<file path="config.mk">
export PLATFORM = ihp-sg13g2
export DESIGN_NAME = async_bus_master
export DESIGN_NICKNAME = d
export VERILOG_FILES = /design/src/rtl/async_bus_master.sv
export SDC_FILE = /design/constraint.sdc
export NUM_CORES = 1
export LEC_CHECK = 0
export BUFFER_PORTS_ARGS = -buffer_cell sg13g2_buf_1
export CORE_ASPECT_RATIO = 1.1
export CORE_MARGIN = 20
export CORE_UTILIZATION = 53
export CTS_CLUSTER_DIAMETER = 50
export CTS_CLUSTER_SIZE = 8
export DETAILED_ROUTE_END_ITERATION = 10
export PLACE_DENSITY = 0.85
export SKIP_CTS_REPAIR_TIMING = 1
export SYNTH_ARGS = -nofsm -noshare
export SYNTH_HDL_FRONTEND = slang
export SYNTH_SLANG_ARGS = --single-unit
</file>
<file path="constraint.sdc">
create_clock -name clock -period 1.85 [get_ports clock]
set_input_delay 0.37 -clock clock [delete_from_list [all_inputs] [get_ports clock]]
set_output_delay 0.37 -clock clock [all_outputs]
set_load 0.03 [all_outputs]
</file>
<file path="src/rtl/async_bus_master.sv">
// Initiator for the 16-bit CE/OE/WE parallel GPIO bus: turns valid/ready host requests into timed strobe sequences.
// Optional input-register on bus_d_in: define ASYNC_BUS_MASTER_DIN_REG_EN (extends read STROBE by one cycle).

// state  | meaning
// IDLE   | CE high, bus released, req_ready asserted
// SETUP  | CE low; WE low for writes so the responder releases the data bus
// STROBE | OE low (read) or WE low with data driven (write)
// HOLD   | strobe released, CE still low; write data still driven
module async_bus_master #(
    parameter int DW       = 16,
    parameter int T_SETUP  = 3,
    parameter int T_STROBE = 4,
    parameter int T_HOLD   = 2,
    parameter int CW       = 4
) (
    input  logic          clock,
    input  logic          reset,
    input  logic          req_valid,
    output logic          req_ready,
    input  logic          req_write,
    input  logic [DW-1:0] req_wdata,
    output logic          rsp_valid,
    output logic [DW-1:0] rsp_rdata,
    output logic          wr_done,
    output logic          bus_ce_n,
    output logic          bus_oe_n,
    output logic          bus_we_n,
    output logic [DW-1:0] bus_d_out,
    output logic          bus_d_oe,
    input  logic [DW-1:0] bus_d_in
);

    typedef enum logic [1:0] {
        IDLE   = 2'd0,
        SETUP  = 2'd1,
        STROBE = 2'd2,
        HOLD   = 2'd3
    } state_t;

    logic [DW-1:0] din_sample;

`ifdef ASYNC_BUS_MASTER_DIN_REG_EN
    localparam int RD_EXTRA = 1;
    logic [DW-1:0] din_q;

    always_ff @(posedge clock or posedge reset) begin
        if (reset) din_q <= '0;
        else       din_q <= bus_d_in;
    end

    assign din_sample = din_q;
`else
    localparam int RD_EXTRA = 0;

    assign din_sample = bus_d_in;
`endif

    // Counter load values are one less than the phase length: the phase ends on terminal count zero.
    localparam logic [CW-1:0] LD_SETUP     = CW'(T_SETUP - 1);
    localparam logic [CW-1:0] LD_STROBE_WR = CW'(T_STROBE - 1);
    localparam logic [CW-1:0] LD_STROBE_RD = CW'(T_STROBE + RD_EXTRA - 1);
    localparam logic [CW-1:0] LD_HOLD      = CW'(T_HOLD - 1);

    state_t        state, state_nxt;
    logic [CW-1:0] cnt, cnt_nxt;
    logic          is_wr, is_wr_nxt;
    logic [DW-1:0] wdata, wdata_nxt;
    logic          capture;
    logic          wr_done_nxt;

    logic          ce_nxt, oe_nxt, we_nxt, doe_nxt;
    logic [DW-1:0] dout_nxt;

    assign req_ready = (state == IDLE);

    always_ff @(posedge clock or posedge reset) begin
        if (reset) begin
            state <= IDLE;
            cnt   <= '0;
            is_wr <= 1'b0;
            wdata <= '0;
        end else begin
            state <= state_nxt;
            cnt   <= cnt_nxt;
            is_wr <= is_wr_nxt;
            wdata <= wdata_nxt;
        end
    end

    always_comb begin
        state_nxt   = state;
        cnt_nxt     = cnt;
        is_wr_nxt   = is_wr;
        wdata_nxt   = wdata;
        capture     = 1'b0;
        wr_done_nxt = 1'b0;

        if (state != IDLE) cnt_nxt = cnt - CW'(1);

        case (state)
            IDLE: begin
                if (req_valid && req_ready) begin
                    state_nxt = SETUP;
                    cnt_nxt   = LD_SETUP;
                    is_wr_nxt = req_write;
                    wdata_nxt = req_wdata;
                end
            end
            SETUP: begin
                if (cnt == '0) begin
                    state_nxt = STROBE;
                    cnt_nxt   = is_wr ? LD_STROBE_WR : LD_STROBE_RD;
                end
            end
            STROBE: begin
                if (cnt == '0) begin
                    state_nxt = HOLD;
                    cnt_nxt   = LD_HOLD;
                    capture   = !is_wr;
                end
            end
            HOLD: begin
                if (cnt == '0) begin
                    state_nxt   = IDLE;
                    cnt_nxt     = '0;
                    wr_done_nxt = is_wr;
                end
            end
            default: begin
                state_nxt = IDLE;
                cnt_nxt   = '0;
            end
        endcase
    end

    // Bus pins are decoded from the next state so they change on the same edge as the state register.
    always_comb begin
        ce_nxt   = 1'b1;
        oe_nxt   = 1'b1;
        we_nxt   = 1'b1;
        doe_nxt  = 1'b0;
        dout_nxt = '0;

        case (state_nxt)
            SETUP: begin
                ce_nxt = 1'b0;
                we_nxt = !is_wr_nxt;
            end
            STROBE: begin
                ce_nxt  = 1'b0;
                we_nxt  = !is_wr_nxt;
                oe_nxt  = is_wr_nxt;
                doe_nxt = is_wr_nxt;
                if (is_wr_nxt) dout_nxt = wdata_nxt;
            end
            HOLD: begin
                ce_nxt  = 1'b0;
                doe_nxt = is_wr_nxt;
                if (is_wr_nxt) dout_nxt = wdata_nxt;
            end
            default: ;
        endcase
    end

    always_ff @(posedge clock or posedge reset) begin
        if (reset) begin
            bus_ce_n  <= 1'b1;
            bus_oe_n  <= 1'b1;
            bus_we_n  <= 1'b1;
            bus_d_oe  <= 1'b0;
            bus_d_out <= '0;
            rsp_valid <= 1'b0;
            rsp_rdata <= '0;
            wr_done   <= 1'b0;
        end else begin
            bus_ce_n  <= ce_nxt;
            bus_oe_n  <= oe_nxt;
            bus_we_n  <= we_nxt;
            bus_d_oe  <= doe_nxt;
            bus_d_out <= dout_nxt;
            rsp_valid <= capture;
            wr_done   <= wr_done_nxt;
            if (capture) rsp_rdata <= din_sample;
        end
    end

endmodule
</file>
==> impl_metrics.py, run 1 <==
metrics = {
    "timing": {
        "slew_viol_final": 0,
        "fin_crit_ns": 1.67,
        "finalClockSkew_ns": 0.00560,
        "fin_crit_sh": 0.901,
        "drv_fanout": 1,
        "worst_slew_pin_slew_ns": 0.363,
        "fin_setup_tns_ns": 0,
        "setup-violations-final": 0,
        "timing.final.hold_violations": 0,
        "timing.fmax_mhz": 600,
        "max_slew_margin": 0.855,
        "grt_setup_unrepaired": "false",
    },
    "run_status": {
        "violations": "fanout limit",
        "status": "complete, but fails checks",
    },
    "final_layout": {
        "utilization": 0.679,
        "fin_nets": 366,
        "seqCellArea_um2": 2990,
        "area_growth_pct": 19.5,
        "drive_gt1_frac": 0.0604,
        "fill_cells": 406,
        "design_area_um2": 5850,
        "antennaDiodeCount": 0,
        "multi_input_area_um2": 1630,
    },
    "placement": {
        "place.port_buffers": 74,
        "gp_congestion": 0.502,
        "hpwl_mm": 7.00,
        "place_area_um2": 5450,
    },
    "power": {
        "p_per_area_nw_per_um2": 868,
        "switchingPower_uw": 1340,
        "clockPowerShare": 0.198,
        "ir_drop_uv": 4740,
        "internal_power_uw": 3740,
        "combPwrFrac": 0.264,
        "seqPwrFrac": 0.538,
        "p_leak_uw": 0.210,
        "swShare": 0.264,
        "total_power_uw": 5080,
    },
    "worst_setup_path": {
        "critPathMaxFanout": 7,
        "path_depth": 4,
        "required_ns": 1.48,
        "r2r_end": "bus_d_out[12]",
        "crit_path_end": "req_ready",
        "slowest_stage": "dfrbpq_1",
        "regToRegSetupSlack_ns": 0.42,
        "ff2ff_path_depth": 6,
        "crit_buf_inv": 3,
        "cp-end-kind": "output port",
        "critPathLaunchType": "register",
        "cpPeakStageDelay_ns": 0.23,
        "cp-startpoint": "state[0]",
        "path_class": "reg -> out",
        "path_common_cell": "buf_1",
        "worstPathCellList": "or2_1, inv_1, buf_1, buf_1",
        "crit_arrival_ns": 1.30,
        "reg2reg_from": "state[0]",
        "crit_family": "buffers and inverters",
    },
    "clock_network": {
        "clkTransAtPathRegs_ns": 0.03,
        "cts_buffer_depth": 2,
        "cts_buffers": 17,
        "htreeDepth": 4,
        "clock_sinks": 61,
        "cts_root_buf": "buf_4",
        "tritoncts": "done",
        "clk_latency_ns": 0.33,
    },
    "worst_hold_path": {
        "whs_path_depth": 2,
        "hp-class": "in -> reg",
    },
    "yosys": {
        "synth-xor-area-share": 0,
        "yosysWarnings": 1,
        "netlist_instances": 228,
        "synthFlopType": "dfrbpq_1",
        "syn_nets": 264,
        "syn_area_per_cell_um2": 21.5,
        "synth.top_cell.area_share": 0.610,
        "mappedNetlistArea_um2": 4900,
        "ys_types": 23,
        "synth_compound_area_frac": 0.0917,
        "synth_seq_area_share": 0.610,
        "synth_comb_area_leader": "multiplexers",
        "synth_top_area_cell": "dfrbpq_1",
        "ys_ff_latch": 61,
        "yosys.area_share.simple": 0.103,
        "synthTopCellsByArea": "dfrbpq_1 61%, mux2_1 14%, nand4_1 4.0%, a22oi_1 3.8%, o21ai_1 3.5%",
        "synth_mux_area_frac": 0.137,
    },
    "detailed_routing": {
        "wirelength_mm": 8.87,
        "drt_pass1_iterations": 4,
        "postRouteAntennaNets": 0,
        "avgViaCountPerCell": 6.15,
        "wl_per_cell_um": 26.8,
        "vias": 2034,
        "first_iter_violations": 106,
        "drc": 0,
    },
    "floorplan": {
        "io_pins": 75,
        "nWellTaps": 0,
        "num_rows": 25,
        "dieHeight_um": 141,
        "initial_utilization": 0.568,
        "core-area_um2": 8620,
        "die-area_um2": 18500,
        "die_x_um": 132,
    },
    "grt": {
        "grt_start_max_net_pins": 17,
        "overflow": 0,
        "grt_pass1_vias": 2062,
        "grt_pass1_wl_mm": 13.6,
        "antenna_found_initial": 0,
        "global_route.usage.total": 0.0678,
    },
    "flow_run": {
        "cap_violations": 0,
    },
}
[power groups by stage]
stage / clock (uW) / sequential [uW] / combinational, uW
after floorplan: 0 / 2990 / 754
after global placement: 0 / 2740 / 1320
after CTS: 1020 / 2740 / 1360
final: 1000 / 2730 / 1340
after global routing: 1080 / 2780 / 1450
after detailed placement: 0 / 2760 / 1350
[cell families after synthesis]
family / count (synthesis)
flops: 61
buf+inv: 34
mux: 37
compound gates: 45
simple gates: 51
[cell usage after synthesis, types with 7 or more instances]
| master | n |
|---|---|
| dfrbpq_1 | 61 |
| mux2_1 | 37 |
| o21ai_1 | 19 |
| nand4_1 | 18 |
| a22oi_1 | 17 |
| and2_1 | 16 |
| inv_1 | 12 |
| buf_1 | 11 |
| a21oi_1 | 7 |
| buf_2 | 7 |
[layout by cell type, fill, tap and decap left out]
cell      Yosys  routed
nor4_1        1       1
nand3_1       1       1
nor2_1        3       3
buf_4         2       1
buf_8         2      16
or2_1         1       1
dfrbpq_1     61      61
buf_1        11     103
nand4_1      18      18
a221oi_1      2       2
inv_1        12      15
and2_1       16      16
nor4_2        1       1
o21ai_1      19      19
nor3_1        3       3
nand2_1       3       3
nand2b_1      1       1
a22oi_1      17      17
or4_1         1       1
mux2_1       37      37
buf_2         7       2
a21oi_1       7       7
nor2b_1       2       2
[layer usage]
layer,share of wire,wire [um],global-route usage,up-vias
Metal4,0.025,218,0.00538,0
Metal5,0,0,0,-
Metal3,0.42,3740,0.101,41
Metal2,0.55,4910,0.175,918
Metal1,-,-,-,1075
[stage by stage]
step           worst slack [ns]  hold slack (ns)  cells
3_5_place_dp              0.431            0.308    311
2_1_floorplan             0.202            0.278    228
5_1_grt                  0.0830            0.205    331
4_1_cts                   0.174            0.221    331
6_report                  0.184            0.229    331
3_3_place_gp              0.514            0.306    311
[registers in the layout, indices dropped and copies added, names as in the netlist, 2 cells and up]
name / count
state: 2
wdata: 16
bus_d_out: 16
rsp_rdata: 16
cnt: 4
[worst register-to-register path: stages, from the launching register on]
cell      delay [ns]
dfrbpq_1        0.23
or2_1           0.19
inv_1           0.17
buf_1           0.19
buf_1           0.21
nand4_1         0.17
a22oi_1         0.13
[layout make-up]
class	instances	area share
sequential	61	0.511
multi-input combinational	133	0.278
timing repair buffer	105	0.131
clock buffer	17	0.0670
inverter	12	0.0112
clock inverter	3	0.00279
[worst min-delay path by stage]
stage	slack (ns)	start	to
floorplan	0.28	is_wr	bus_d_oe
global placement	0.31	rsp_rdata[2]	rsp_rdata[2]
detailed placement	0.31	rsp_rdata[8]	rsp_rdata[8]
CTS	0.22	bus_d_in[15]	rsp_rdata[15]
global route	0.20	bus_d_in[15]	rsp_rdata[15]
finish	0.23	bus_d_in[15]	rsp_rdata[15]
Power figures use the tool's default switching activity.
==> inputs of run 2 (changes only) <==
--- a/config.mk
+++ b/config.mk
@@ -13,6 +13,7 @@
 export CTS_CLUSTER_SIZE = 8
 export DETAILED_ROUTE_END_ITERATION = 10
 export PLACE_DENSITY = 0.85
+export RECOVER_POWER = 25
 export SKIP_CTS_REPAIR_TIMING = 1
 export SYNTH_ARGS = -nofsm -noshare
 export SYNTH_HDL_FRONTEND = slang
==> run 2 against run 1 <==
Effect of this change: the run still ends with fanout limit unresolved; final cell count unchanged; routed wire length about the same; global-route usage unchanged; non-clock buffer count unchanged; sequential cell count unchanged; sequential power about the same; clock skew about the same; setup slack worse by 0.0057 ns; critical path type unchanged; critical endpoint unchanged; highest routed layer unchanged.
==> impl_metrics.py, run 2 (same netlist as run 1, synthesis figures left out) <==
metrics = {
    "clock_network": {
        "clkTransAtPathRegs_ns": 0.03,
        "clk_latency_ns": 0.33,
        "clock_sinks": 61,
        "htreeDepth": 4,
        "tritoncts": "done",
        "cts_buffer_depth": 2,
        "cts_root_buf": "buf_4",
        "cts_buffers": 17,
    },
    "timing": {
        "timing.fmax_mhz": 598,
        "max_slew_margin": 0.855,
        "fin_crit_sh": 0.904,
        "drv_fanout": 1,
        "finalClockSkew_ns": 0.00558,
        "worst_slew_pin_slew_ns": 0.363,
        "grt_setup_unrepaired": "false",
        "fin_setup_tns_ns": 0,
        "timing.final.hold_violations": 0,
        "fin_crit_ns": 1.67,
        "setup-violations-final": 0,
        "slew_viol_final": 0,
    },
    "worst_hold_path": {
        "hp-start": "bus_d_in[15]",
        "whs_path_depth": 2,
        "whs_endpoint": "rsp_rdata[15]",
        "hp-class": "in -> reg",
    },
    "worst_setup_path": {
        "slowest_stage": "dfrbpq_1",
        "cp-end-kind": "output port",
        "path_class": "reg -> out",
        "crit_buf_inv": 3,
        "reg2reg_from": "state[0]",
        "required_ns": 1.48,
        "r2r_end": "bus_d_out[12]",
        "worstPathCellList": "or2_1, inv_1, buf_1, buf_1",
        "ff2ff_path_depth": 6,
        "crit_family": "buffers and inverters",
        "critPathMaxFanout": 7,
        "cpPeakStageDelay_ns": 0.23,
        "crit_arrival_ns": 1.30,
        "regToRegSetupSlack_ns": 0.40,
        "critPathLaunchType": "register",
        "path_common_cell": "buf_1",
    },
    "detailed_routing": {
        "drc": 0,
        "avgViaCountPerCell": 6.12,
        "postRouteAntennaNets": 0,
        "drt_pass1_iterations": 4,
        "vias": 2025,
        "wl_metal2_mm": 4.91,
        "wl_per_cell_um": 26.8,
        "wirelength_mm": 8.86,
        "wl_metal4_um": 261,
        "wl_metal3_mm": 3.69,
        "first_iter_violations": 100,
    },
    "floorplan": {
        "num_rows": 25,
        "core-area_um2": 8620,
        "io_pins": 75,
        "die-area_um2": 18500,
        "nWellTaps": 0,
        "die_x_um": 132,
        "dieHeight_um": 141,
        "initial_utilization": 0.568,
    },
    "final_layout": {
        "utilization": 0.679,
        "antennaDiodeCount": 0,
        "final_common_cell": "buf_1",
        "largestRegisters": "bus_d_out (16), rsp_rdata (16), wdata (16)",
        "layout_common_cells": "104 x buf_1, 61 x dfrbpq_1, 37 x mux2_1",
        "area_growth_pct": 19.4,
        "drive_gt1_frac": 0.0574,
        "fin_nets": 366,
        "design_area_um2": 5850,
    },
    "run_status": {
        "violations": "fanout limit",
        "status": "complete, but fails checks",
    },
    "grt": {
        "metal3_usage": 0.101,
        "antenna_found_initial": 0,
        "grt_start_max_net_pins": 17,
        "grt_pass1_vias": 2062,
        "global_route.usage.total": 0.0678,
        "globalRoutemetal4Util": 0.00538,
        "grtUsagemetal2": 0.175,
        "grt_pass1_wl_mm": 13.6,
        "grt_busiest_layer": "Metal2",
        "overflow": 0,
    },
    "power": {
        "combPwrFrac": 0.264,
        "ir_drop_uv": 4740,
        "clockPowerShare": 0.197,
        "internal_power_uw": 3740,
        "p_leak_uw": 0.210,
        "p_per_area_nw_per_um2": 868,
        "swShare": 0.264,
        "seqPwrFrac": 0.538,
        "switchingPower_uw": 1340,
    },
    "placement": {
        "hpwl_mm": 7.00,
        "place.port_buffers": 74,
        "gp_congestion": 0.502,
        "place_area_um2": 5450,
    },
    "flow_run": {
        "cap_violations": 0,
    },
}
[run 2: stage by stage]
| step | hold slack [ns] | setup slack, ns | std cells | power [uW] |
|---|---|---|---|---|
| 6_report | 0.229 | 0.178 | 331 | 5080 |
| 5_1_grt | 0.205 | 0.0830 | 331 | 5310 |
| 4_1_cts | 0.221 | 0.174 | 331 | 5120 |
| 3_5_place_dp | 0.308 | 0.431 | 311 | 4110 |
| 3_3_place_gp | 0.306 | 0.514 | 311 | 4060 |
| 2_1_floorplan | 0.278 | 0.202 | 228 | 3750 |
[run 2: power by group through the flow]
stage	Clock, uW	Combinational [uW]	Sequential, uW
finish	1000	1340	2730
CTS	1020	1360	2740
floorplan	0	754	2990
detailed placement	0	1350	2760
global route	1080	1450	2780
global placement	0	1320	2740
[run 2: worst reg2reg max path, stage by stage (launching register included)]
cell,delay (ns)
dfrbpq_1,0.23
or2_1,0.19
inv_1,0.17
buf_1,0.20
buf_1,0.21
nand4_1,0.17
a22oi_1,0.14
[run 2: area by class of cell]
| cell class | count | area (um2) |
|---|---|---|
| flip-flops and latches | 61 | 2990 |
| inverters | 12 | 65.3 |
| clock inverters | 3 | 16.3 |
| clock buffers | 17 | 392 |
| repair buffers | 105 | 764 |
| multi-input cells | 133 | 1630 |
| fillers | 406 | 2770 |
[run 2: worst max-delay path by stage]
stage	start	endpoint	slack, ns	cells past startpoint
final	state[0]	req_ready	0.18	4
after global routing	state[0]	req_ready	0.08	4
after global placement	cnt[0]	rsp_rdata[3]	0.51	4
after floorplan	reset	bus_ce_n	0.20	1
after CTS	state[0]	req_ready	0.17	4
after detailed placement	cnt[0]	rsp_rdata[4]	0.43	4
[run 2: layer usage]
metal / up-vias / part of all wire
Metal1: 1077 / -
Metal2: 901 / 0.55
Metal3: 47 / 0.42
Metal4: 0 / 0.029
Metal5: - / 0
